$ cat src/rtl/reg8_share_arbiter.sv
// rtl/reg8_share_arbiter.sv - round-robin write arbiter owning one shared register with a post-write hold window
// Optional REG8_ARB_OWNER_EN adds owner_o, the index of the requester that last wrote q_o.
module reg8_share_arbiter #(
    parameter int               NUM_REQ     = 4,
    parameter int               WIDTH       = 8,
    parameter int               HOLD_CYCLES = 2,
    parameter logic [WIDTH-1:0] RESET_VALUE = '0
) (
    input  logic                     clk_i,
    input  logic                     reset_i,
    input  logic [NUM_REQ-1:0]       req_valid_i,
    input  logic [NUM_REQ*WIDTH-1:0] req_data_i,
    output logic [NUM_REQ-1:0]       req_ready_o,
    output logic [WIDTH-1:0]         q_o,
    output logic                     q_upd_o,
    output logic                     busy_o
`ifdef REG8_ARB_OWNER_EN
    ,
    output logic [$clog2(NUM_REQ)-1:0] owner_o
`endif
);

    localparam int         IDXW      = $clog2(NUM_REQ);
    localparam logic [0:0] ST_IDLE   = 1'b0;
    localparam logic [0:0] ST_HOLD   = 1'b1;
    localparam logic [7:0] HOLD_INIT = (HOLD_CYCLES == 0) ? 8'd0 : 8'(HOLD_CYCLES - 1);

    logic [0:0]      state_q, state_d;
    logic [7:0]      hold_cnt_q, hold_cnt_d;
    logic [IDXW-1:0] ptr_q, ptr_d;
    logic [WIDTH-1:0] q_q, q_d;
    logic            q_upd_q, q_upd_d;
    logic            found;
    logic [IDXW-1:0] winner;
    logic            transfer;

    // Scan starts at the pointer and wraps, so the last writer has lowest priority next time.
    always_comb begin : pick
        logic [IDXW-1:0] idx;
        found  = 1'b0;
        winner = '0;
        idx    = '0;
        for (int k = 0; k < NUM_REQ; k++) begin
            idx = IDXW'((int'(ptr_q) + k) % NUM_REQ);
            if (!found && req_valid_i[idx]) begin
                found  = 1'b1;
                winner = idx;
            end
        end
    end

    always_comb begin
        req_ready_o = '0;
        if (!reset_i && state_q == ST_IDLE && found) begin
            req_ready_o[winner] = 1'b1;
        end
    end

    assign transfer = |req_ready_o;

    always_comb begin
        state_d    = state_q;
        hold_cnt_d = hold_cnt_q;
        ptr_d      = ptr_q;
        q_d        = q_q;
        q_upd_d    = transfer;
        case (state_q)
            ST_IDLE: begin
                if (transfer) begin
                    q_d   = req_data_i[int'(winner)*WIDTH +: WIDTH];
                    ptr_d = (int'(winner) == NUM_REQ - 1) ? '0 : winner + 1'b1;
                    if (HOLD_CYCLES != 0) begin
                        state_d    = ST_HOLD;
                        hold_cnt_d = HOLD_INIT;
                    end
                end
            end
            default: begin
                if (hold_cnt_q == 8'd0) begin
                    state_d = ST_IDLE;
                end else begin
                    hold_cnt_d = hold_cnt_q - 8'd1;
                end
            end
        endcase
    end

    always_ff @(posedge clk_i) begin
        if (reset_i) begin
            state_q    <= ST_IDLE;
            hold_cnt_q <= 8'd0;
            ptr_q      <= '0;
            q_q        <= RESET_VALUE;
            q_upd_q    <= 1'b0;
        end else begin
            state_q    <= state_d;
            hold_cnt_q <= hold_cnt_d;
            ptr_q      <= ptr_d;
            q_q        <= q_d;
            q_upd_q    <= q_upd_d;
        end
    end

    assign q_o     = q_q;
    assign q_upd_o = q_upd_q;
    assign busy_o  = (state_q == ST_HOLD);

`ifdef REG8_ARB_OWNER_EN
    logic [IDXW-1:0] owner_q;

    always_ff @(posedge clk_i) begin
        if (reset_i) begin
            owner_q <= '0;
        end else if (transfer) begin
            owner_q <= winner;
        end
    end

    assign owner_o = owner_q;
`endif

endmodule

$ cat config.mk
export PLATFORM = ihp-sg13g2
export DESIGN_NAME = reg8_share_arbiter
export DESIGN_NICKNAME = d
export VERILOG_FILES = /design/src/rtl/reg8_share_arbiter.sv
export SDC_FILE = /design/constraint.sdc
export NUM_CORES = 1
export LEC_CHECK = 0
export BUFFER_PORTS_ARGS = -buffer_cell sg13g2_buf_2
export CAP_MARGIN = 20
export CORE_MARGIN = 20
export CORE_UTILIZATION = 40
export DETAILED_ROUTE_END_ITERATION = 8
export PLACE_DENSITY_LB_ADDON = 0.25
export RECOVER_POWER = 50
export SLEW_MARGIN = 20
export SYNTH_ARGS = -nofsm -noshare
export SYNTH_HDL_FRONTEND = slang
export SYNTH_SLANG_ARGS = --single-unit
$ cat constraint.sdc
create_clock -name clk_i -period 2.66 [get_ports clk_i]
set_input_delay 0.133 -clock clk_i [delete_from_list [all_inputs] [get_ports clk_i]]
set_output_delay 0.133 -clock clk_i [all_outputs]
set_load 0.005 [all_outputs]
==> results of run 1 <==
[state kept, by name (all words and copies together) (netlist names)]
signal      flops
q_o             8
busy_o          1
ptr_q           2
hold_cnt_q      8
q_upd_o         1
[cells in the mapped netlist (all sizes together)]
master / instances
and2: 9
nand3b: 18
nor3: 5
or4: 1
a21oi: 17
tiehi: 1
and3: 1
dfrbpq: 20
mux2: 1
nand3: 4
nand2b: 1
a221oi: 9
or2: 3
nor2b: 5
nand4: 5
nor2: 11
o21ai: 24
nand2: 5
inv: 10
or3: 9
nor4: 2
xor2: 1
buf: 13
[routing by layer]
layer,part of all wire,routed length (um),track usage
Metal2,0.51,3048,0.1488
Metal5,0,0,0
Metal4,0.017,104,0
Metal3,0.48,2877,0.1003
[final cells by class]
cell class | instances | area, sq um | share of cell area
inverter | 10 | 59.88 | 0.01893
timing repair buffer | 66 | 553.4 | 0.1750
clock buffer | 5 | 72.58 | 0.02295
tie | 20 | 145.2 | 0.04590
sequential | 20 | 979.8 | 0.3098
multi-input combinational | 131 | 1352 | 0.4274
[worst max path at each step]
stage                     cells past startpoint                          to                       start  slack, ns
after floorplan                               8         q_o[0]$_SDFFE_PP0P_           busy_o$_SDFF_PP0_       1.60
after global placement                        8         q_o[7]$_SDFFE_PP0P_              req_valid_i[2]       1.27
after detailed placement                      8         q_o[7]$_SDFFE_PP0P_              req_valid_i[2]       1.28
after CTS                                     6              req_ready_o[3]       ptr_q[1]$_SDFFE_PP0P_       1.25
after global routing                          5  hold_cnt_q[1]$_SDFFE_PP0P_  hold_cnt_q[0]$_SDFFE_PP0P_       1.02
final                                         6              req_ready_o[3]           busy_o$_SDFF_PP0_       1.17
[through the flow]
| step | setup WS (ns) | std cells |
|---|---|---|
| global placement | 1.270 | 247 |
| global route | 1.025 | 252 |
| CTS | 1.249 | 252 |
| finish | 1.171 | 252 |
| detailed placement | 1.275 | 247 |
| floorplan | 1.597 | 194 |
[logic make-up after synthesis]
logic type	Yosys count	synth area share
AO/OA/AOI/OAI	50	0.2016
AND/OR/NAND/NOR	79	0.3241
multiplexers	1	0.007123
flip-flops	20	0.3846
other	1	0.002849
XOR/XNOR	1	0.005698
buffers and inverters	23	0.07407
[power breakdown]
part	internal (mW)	total (mW)	switching (mW)
registers	0.461	0.478	0.0175
clock network	0.0692	0.139	0.0693
logic	0.0904	0.209	0.119
total	0.620	0.826	0.205
[worst max-delay path, stage by stage (launching register included)]
cell      delay, ns
dfrbpq_1       0.21
nor2_1         0.29
nand2_2        0.14
inv_4          0.04
nand4_1        0.23
nor3_1         0.14
buf_2          0.12
==> flow_metrics.tcl, run 1 <==
set metrics [dict create \
    final_nets 292 \
    crit_type "reg -> out" \
    core_area_sq_um 5988 \
    drv_fanout 0 \
    worstHoldPathType "in -> reg" \
    regToRegSetupSlack_ns 1.19 \
    drt_pass1_iterations 4 \
    cts-buffers-inserted 5 \
    yosys_warnings 1 \
    io_buffers 51 \
    clock_latency_ns 0.19 \
    syn2layout_area_growth_pct 24.15 \
    total_power_mw 0.8261 \
    powerDensity_nw_per_um2 261.2 \
    ios 52 \
    max_freq_ghz 0.6714 \
    r2r-end "hold_cnt_q[1]$_SDFFE_PP0P_" \
    vias_per_cell 5.742 \
    grt_pass1_vias 1523 \
    synth-seq-cells 20 \
    synth_top_cell_by_area "dfrbpq_1" \
    drc_errors 0 \
    cts_root_buf "buf_4" \
    hp-start "reset_i" \
    cts_tree "done" \
    clock-sinks 20 \
    syn_area_sq_um 2547 \
    min_period_over_period 0.5599 \
    fin_tns_setup_ns 0 \
    synth_area_leaders "dfrbpq_1 (38%), nand3b_1 (9.0%), o21ai_1 (8.5%)" \
    fillCellCount 366 \
    layout_commonest_cell "buf_2" \
    cts_resized 0 \
    cp_max_fo 8 \
    fp.dieH_um 119.8 \
    start_kind "register" \
    final_cell_mix "buf_2 (41), buf_1 (25), o21ai_1 (24), dfrbpq_1 (20), tiehi (20)" \
    die_area_sq_um 14350 \
    ys_types 31 \
    gp_routability_congestion 0.5711 \
    die_w_um 119.8 \
    vdd_drop_max_mv 3.008 \
    place_hpwl_mm 4.911 \
    n_tap_cell 0 \
    grt_max_degree 9 \
    postSynthAreaPerCell_sq_um 14.56 \
    cts_hold_buf 0 \
    p_leak_nw 187.5 \
    fp-row-count 20 \
    synth-seq-area-share 0.3846 \
    slew_viol_final 0 \
    end_kind "output pin" \
    vias 1447 \
    min_path_cells 4 \
    h-tree-depth 2 \
    grt_antenna_before_repair 0 \
    skew_ns 0.002374 \
    grt_pass1_wl_mm 9.532 \
    arrival_ns 1.36 \
    grt_setup_unrepaired "no" \
    clk_pin_slew_ns 0.04 \
    grt_util_all_layers 0.06077 \
    setup_viol 0 \
    grt.overflow.total 0 \
    worst_pin_slew_ns 0.4415 \
    fin_util 0.5282 \
    design_area_sq_um 3163 \
    synth_top_area_share 0.3846 \
    drtAntennaViolNets 0 \
    cts_setup_buffers 0 \
    maxCapViolCount 0 \
    r2r_start "hold_cnt_q[0]$_SDFFE_PP0P_" \
    holdPathEnd "ptr_q[1]$_SDFFE_PP0P_" \
    reg2reg_depth 5 \
    drt_wl_total_mm 6.030 \
    layout-drive-gt1-share 0.1944 \
    crit_required_ns 2.53 \
    place_area_sq_um 3128 \
    num_antenna_cells 0 \
    start_util 0.4255 \
    routedWlPerCell_um 23.93 \
    outcome "finished clean" \
    drtIter0Drc 124 \
    cts_buffer_depth 2 \
    period_minus_slack_ns 1.489 \
    syn_inst 175 \
    hold_viol 0 \
    slew_headroom 0.8239 \
    hold_ws_ns 0.2026 \
]
Note: power is estimated with default switching activity, not from simulation.
==> run 2: changes to the inputs <==
- ABC_AREA: default -> 1
- clock period: 2.66 -> 1.25 ns (I/O delays scaled with it)
==> run 2 against run 1 <==
The run now ends with setup timing unresolved. Count of clock-buffer cells in the layout is 3 higher. Sequential cell count unchanged. Final area is 30% higher. Non-clock buffer count increased by 44. Routed wire length grew 14%.
==> flow_metrics.tcl, run 2 <==
set metrics [dict create \
    path_cells "buf_8, xnor2_1, nor2_2, nor2_2, nand3_1, nand3_1, buf_4, nor3_2, buf_1, buf_2" \
    grt_pass1_wl_mm 10.99 \
    drtIter0Drc 41 \
    worstHoldPathType "in -> reg" \
    highest_layer "Metal4" \
    n_tap_cell 0 \
    start_kind "register" \
    skew_ns 0.002156 \
    io_buffers 51 \
    multiInputGateArea_sq_um 1700 \
    cp.buffers_inverters 4 \
    syn_area_sq_um 2916 \
    intPower_mw 2.615 \
    clk_pin_slew_ns 0.04 \
    drt_wl_total_mm 6.885 \
    fillCellCount 404 \
    hold_viol 0 \
    synth_area_leaders "dfrbpq_1 (34%), nand2_1 (19%), nor2_1 (8.0%)" \
    routedWlPerCell_um 18.36 \
    fin_util 0.6099 \
    start_util 0.4323 \
    synth-seq-cells 20 \
    synth-seq-area-share 0.3360 \
    worst_pin_slew_ns 0.1923 \
    switching_share 0.3902 \
    design_area_sq_um 4113 \
    ios 52 \
    p_switching_mw 1.674 \
    total_power_mw 4.288 \
    violations "setup timing" \
    gp_routability_congestion 0.5848 \
    reg2reg_depth 13 \
    dr_wl_metal3_mm 3.052 \
    syn2layout_area_growth_pct 41.07 \
    vias_per_cell 4.888 \
    regToRegSetupSlack_ns -0.25 \
    drtAntennaViolNets 0 \
    cts_root_buf "buf_4" \
    fin_ws_ns -0.2617 \
    powerDensity_nw_per_um2 1043 \
    drc_errors 0 \
    grt_pass1_vias 1895 \
    place_area_sq_um 3769 \
    layout-drive-gt1-share 0.2907 \
    outcome "finished with violations" \
    grt_util_all_layers 0.06132 \
    regArea_sq_um 981.6 \
    maxCapViolCount 0 \
    slew_headroom 0.9233 \
    synth_top_cell_by_area "dfrbpq_1" \
    crit_required_ns 1.19 \
    num_antenna_cells 0 \
    die_area_sq_um 15720 \
    syn_inst 245 \
    p_clk_frac 0.073 \
    postSynthAreaPerCell_sq_um 11.90 \
    crit_type "reg -> out" \
    drt-metal2-wl_mm 3.648 \
    yosysMostFrequentCell "nand2_1" \
    yosys-top-cells-count "nand2_1 (75), nor2_1 (32), inv_1 (27)" \
    final_nets 412 \
    cp_slowest_cell "dfrbpq_2" \
    clock-sinks 20 \
    arrival_ns 1.45 \
    end_kind "output pin" \
    drt_pass1_iterations 4 \
    core_area_sq_um 6744 \
    synth_top_area_share 0.3360 \
    vias 1833 \
    combPwrFrac 0.645 \
    cts_tree "done" \
    fp.dieH_um 125.4 \
    synthFlopType "dfrbpq_1" \
    holdPathEnd "ptr_q[1]$_SDFFE_PP0P_" \
    yosys_warnings 1 \
    clock_latency_ns 0.18 \
    min_period_over_period 1.209 \
    grt.overflow.total 0 \
    cp_max_fo 6 \
    vdd_drop_max_mv 27.29 \
    grt_antenna_before_repair 0 \
    p_leak_nw 183.4 \
    ys_types 23 \
    seq_power_share 0.282 \
    hp-start "reset_i" \
    slew_viol_final 0 \
    r2r-end "q_o[7]$_SDFFE_PP0P_" \
    max_freq_ghz 0.6615 \
    critPathMaxStageDelay_ns 0.23 \
    period_minus_slack_ns 1.512 \
    fp-row-count 21 \
    die_w_um 125.4 \
    wl_metal4_um 185 \
    grt_max_degree 9 \
    setup_viol 18 \
    final_cell_mix "nand2_1 (70), buf_1 (52), buf_2 (52), nor2_1 (26), inv_1 (26)" \
    h-tree-depth 2 \
    grt_setup_unrepaired "yes" \
    cts_buffer_depth 2 \
    place_hpwl_mm 5.483 \
    r2r_start "ptr_q[0]$_SDFFE_PP0P_" \
    layout_commonest_cell "nand2_1" \
    drv_fanout 0 \
    cp_top_family "simple AND/OR/NAND/NOR gates" \
    min_path_cells 2 \
    cts-buffers-inserted 5 \
]
run 2: cell types whose count changed in the layout (fill, tap and decap cells not counted), sizes merged, moves of 14 or more:
cell,change
nand2,+75
buf,+47
nor2,+27
inv,+19
nand3b,-18
o21ai,-15
nor3,+14
run 2: power by group through the flow:
| stage | Combinational [mW] | Clock [mW] | Sequential (mW) |
|---|---|---|---|
| 3_5_place_dp | 2.23 | 0 | 1.22 |
| 6_report | 2.77 | 0.312 | 1.21 |
| 3_3_place_gp | 2.19 | 0 | 1.22 |
| 4_1_cts | 2.45 | 0.326 | 1.21 |
| 2_1_floorplan | 1.55 | 0 | 1.20 |
| 5_1_grt | 3.08 | 0.349 | 1.23 |
run 2: kinds of logic after synthesis:
logic type                after synthesis  share of synthesized area
and+or+nand+nor                       163                     0.4630
buffers and inverters                  36                     0.1133
AOI/OAI and AO/OA                      23                    0.07530
DFF                                    20                     0.3360
xor gates and xnor gates                2                   0.009956
other                                   1                   0.002489
run 2: worst max-delay path by stage:
stage,startpoint,end,cells after the start
2_1_floorplan,ptr_q[0]$_SDFFE_PP0P_,q_o[5]$_SDFFE_PP0P_,11
3_3_place_gp,ptr_q[0]$_SDFFE_PP0P_,q_o[0]$_SDFFE_PP0P_,12
6_report,ptr_q[0]$_SDFFE_PP0P_,req_ready_o[1],10
3_5_place_dp,ptr_q[0]$_SDFFE_PP0P_,q_o[0]$_SDFFE_PP0P_,12
4_1_cts,ptr_q[0]$_SDFFE_PP0P_,req_ready_o[2],11
5_1_grt,ptr_q[0]$_SDFFE_PP0P_,req_ready_o[2],14
run 2: metal layers:
layer / vias to the layer above / GRT usage
Metal3: 32 / 0.09853
Metal1: 1014 / -
Metal2: 787 / 0.1536
Metal4: 0 / 0
Metal5: - / 0
run 2: cell type report:
cell class | count | area share
flip-flops and latches | 20 | 0.2386
tie cells | 20 | 0.03529
repair buffers | 110 | 0.2483
clock buffers | 8 | 0.02294
multi-input cells | 188 | 0.4133
inverters | 29 | 0.04146
run 2: per-stage QoR:
stage / hold WS [ns] / std cells / setup slack, ns / setup TNS (ns)
after CTS: 0.004847 / 369 / -0.2557 / -2.901
after detailed placement: 0.2043 / 354 / -0.2251 / -2.048
after global routing: 0.008066 / 375 / -0.3797 / -5.809
final: 0.01362 / 375 / -0.2617 / -2.958
after global placement: 0.2021 / 354 / -0.2062 / -1.577
after floorplan: 0.2176 / 264 / 0.003108 / 0
run 2: timing repair:
| action | in CTS | in global routing |
|---|---|---|
| setup buffers | 7 | 6 |
| pin swaps | 4 | 9 |
| setup endpoints to repair | 19 | 24 |
| gates resized for setup | 9 | 23 |
| hold buffers | 0 | 0 |
==> run 3: changes to the inputs <==
==> constraint.sdc (replaced) <==
create_clock -name clk_i -period 1.25 [get_ports clk_i]
set_input_delay 0.1875 -clock clk_i [delete_from_list [all_inputs] [get_ports clk_i]]
set_output_delay 0.1875 -clock clk_i [all_outputs]
set_load 0.005 [all_outputs]
==> run 3 against run 2 <==
Combinational power hardly changed. The flow still finishes with violations (setup timing). Critical path depth stayed put. Routed wire length is 0.31% higher. Critical endpoint is now req_ready_o[2]. Utilization is 0.54 points higher. Largest cell class unchanged. Sequential share of layout area is 0.21 points lower. Count of clock-buffer cells in the layout stayed put.
==> flow_metrics.tcl, run 3 (synthesized netlist as in run 2, its figures left out) <==
set metrics [dict create \
    p_switching_mw 1.710 \
    layout_commonest_cell "nand2_1" \
    slew_viol_final 0 \
    place_area_sq_um 3678 \
    fin_util 0.6153 \
    fp.dieH_um 125.4 \
    routedWlPerCell_um 18.13 \
    clk_pin_slew_ns 0.04 \
    cp_max_fo 6 \
    vias_per_cell 4.753 \
    vias 1811 \
    cts_tree "done" \
    layout-drive-gt1-share 0.3123 \
    drt_wl_total_mm 6.906 \
    drt_pass1_iterations 4 \
    grt_antenna_before_repair 0 \
    worstHoldPathType "in -> reg" \
    fp-row-count 21 \
    crit_type "reg -> out" \
    arrival_ns 1.42 \
    grt.overflow.total 0 \
    combPwrFrac 0.643 \
    violations "setup timing" \
    start_util 0.4323 \
    vdd_drop_max_mv 17.86 \
    p_clk_frac 0.075 \
    crit_required_ns 1.06 \
    worst_pin_slew_ns 0.1954 \
    clock_latency_ns 0.19 \
    final_cell_mix "nand2_1 (65), buf_2 (58), buf_1 (55), nor2_1 (25), inv_1 (25)" \
    intPower_mw 2.557 \
    cts_buffer_depth 2 \
    core_area_sq_um 6744 \
    place_hpwl_mm 5.333 \
    cts_root_buf "buf_4" \
    clock-sinks 20 \
    design_area_sq_um 4150 \
    h-tree-depth 2 \
    drv_fanout 0 \
    drtIter0Drc 70 \
    syn2layout_area_growth_pct 42.31 \
    post-place-cells 349 \
    end_kind "output pin" \
    drc_errors 0 \
    cts-buffers-inserted 5 \
    maxCapViolCount 0 \
    hold_viol 0 \
    final_nets 418 \
    drtAntennaViolNets 0 \
    grt_pass1_wl_mm 11.12 \
    fin_ws_ns -0.3537 \
    seq_power_share 0.281 \
    skew_ns 0.003382 \
    fin_cells 381 \
    outcome "finished with violations" \
    grt_setup_unrepaired "yes" \
    die_w_um 125.4 \
    switching_share 0.4007 \
    grt_max_degree 9 \
    fillCellCount 412 \
    powerDensity_nw_per_um2 1028 \
    n_tap_cell 0 \
    num_antenna_cells 0 \
    p_leak_nw 178.6 \
    period_minus_slack_ns 1.604 \
    cts_hold_buf 0 \
    min_period_over_period 1.283 \
    die_area_sq_um 15720 \
    max_freq_ghz 0.6235 \
    grt_util_all_layers 0.06184 \
    gp_routability_congestion 0.5919 \
    io_buffers 51 \
    start_kind "register" \
    slew_headroom 0.9221 \
    setup_viol 22 \
    ios 52 \
    total_power_mw 4.268 \
    grt_pass1_vias 1913 \
]
==> run 3: per-layer routing <==
metal / up-vias / track usage / routed length (um)
Metal1: 1027 / - / -
Metal4: 0 / 0.001500 / 78
Metal3: 14 / 0.09650 / 2991
Metal5: - / 0 / 0
Metal2: 770 / 0.1572 / 3835
==> run 3: repair_timing <==
action,CTS,global route
endpoints found under the setup margin,23,24
setup buffers,21,7
pin swaps,14,14
resized for setup,19,27
==> run 3: final cells by class <==
type / count / area (sq um) / area share
clock buffers: 8 / 94.35 / 0.02274
repair buffers: 116 / 1036 / 0.2497
tie cells: 20 / 145.2 / 0.03498
multi-input cells: 188 / 1716 / 0.4136
flip-flops and latches: 20 / 981.6 / 0.2366
inverters: 29 / 176.0 / 0.04241
==> run 3: worst paths after layout <==
check,from,end,slack [ns],cells past startpoint
hold / removal,reset_i,hold_cnt_q[6]$_SDFFE_PP0P_,0.27,4
hold reg to reg,q_o[6]$_SDFFE_PP0P_,q_o[6]$_SDFFE_PP0P_,0.29,2
setup / recovery,ptr_q[0]$_SDFFE_PP0P_,req_ready_o[2],-0.35,10
setup reg to reg,ptr_q[0]$_SDFFE_PP0P_,q_o[2]$_SDFFE_PP0P_,-0.28,16
==> run 3: worst max-delay path, stage by stage, from the launching register on <==
cell      delay (ns)
dfrbpq_2        0.23
buf_8           0.10
xor2_1          0.14
nor2_2          0.07
nor2_2          0.09
nand3_1         0.13
nand3_1         0.11
buf_1           0.10
nand2_2         0.08
nor2_2          0.07
buf_2           0.10
==> run 3: through the flow <==
stage / setup TNS, ns / setup slack [ns] / hold slack [ns]
2_1_floorplan: 0 / 0.003108 / 0.2715
5_1_grt: -6.704 / -0.4567 / 0.2833
6_report: -4.345 / -0.3537 / 0.2733
4_1_cts: -3.224 / -0.2845 / 0.2701
3_3_place_gp: -2.768 / -0.2366 / 0.2824
3_5_place_dp: -2.795 / -0.2444 / 0.2876
==> run 3: power groups by stage <==
stage / Clock [mW] / Sequential (mW) / Combinational, mW
after floorplan: 0 / 1.20 / 1.55
after CTS: 0.331 / 1.20 / 2.44
after global routing: 0.358 / 1.22 / 3.03
after detailed placement: 0 / 1.21 / 2.05
final: 0.322 / 1.20 / 2.75
after global placement: 0 / 1.21 / 2.03
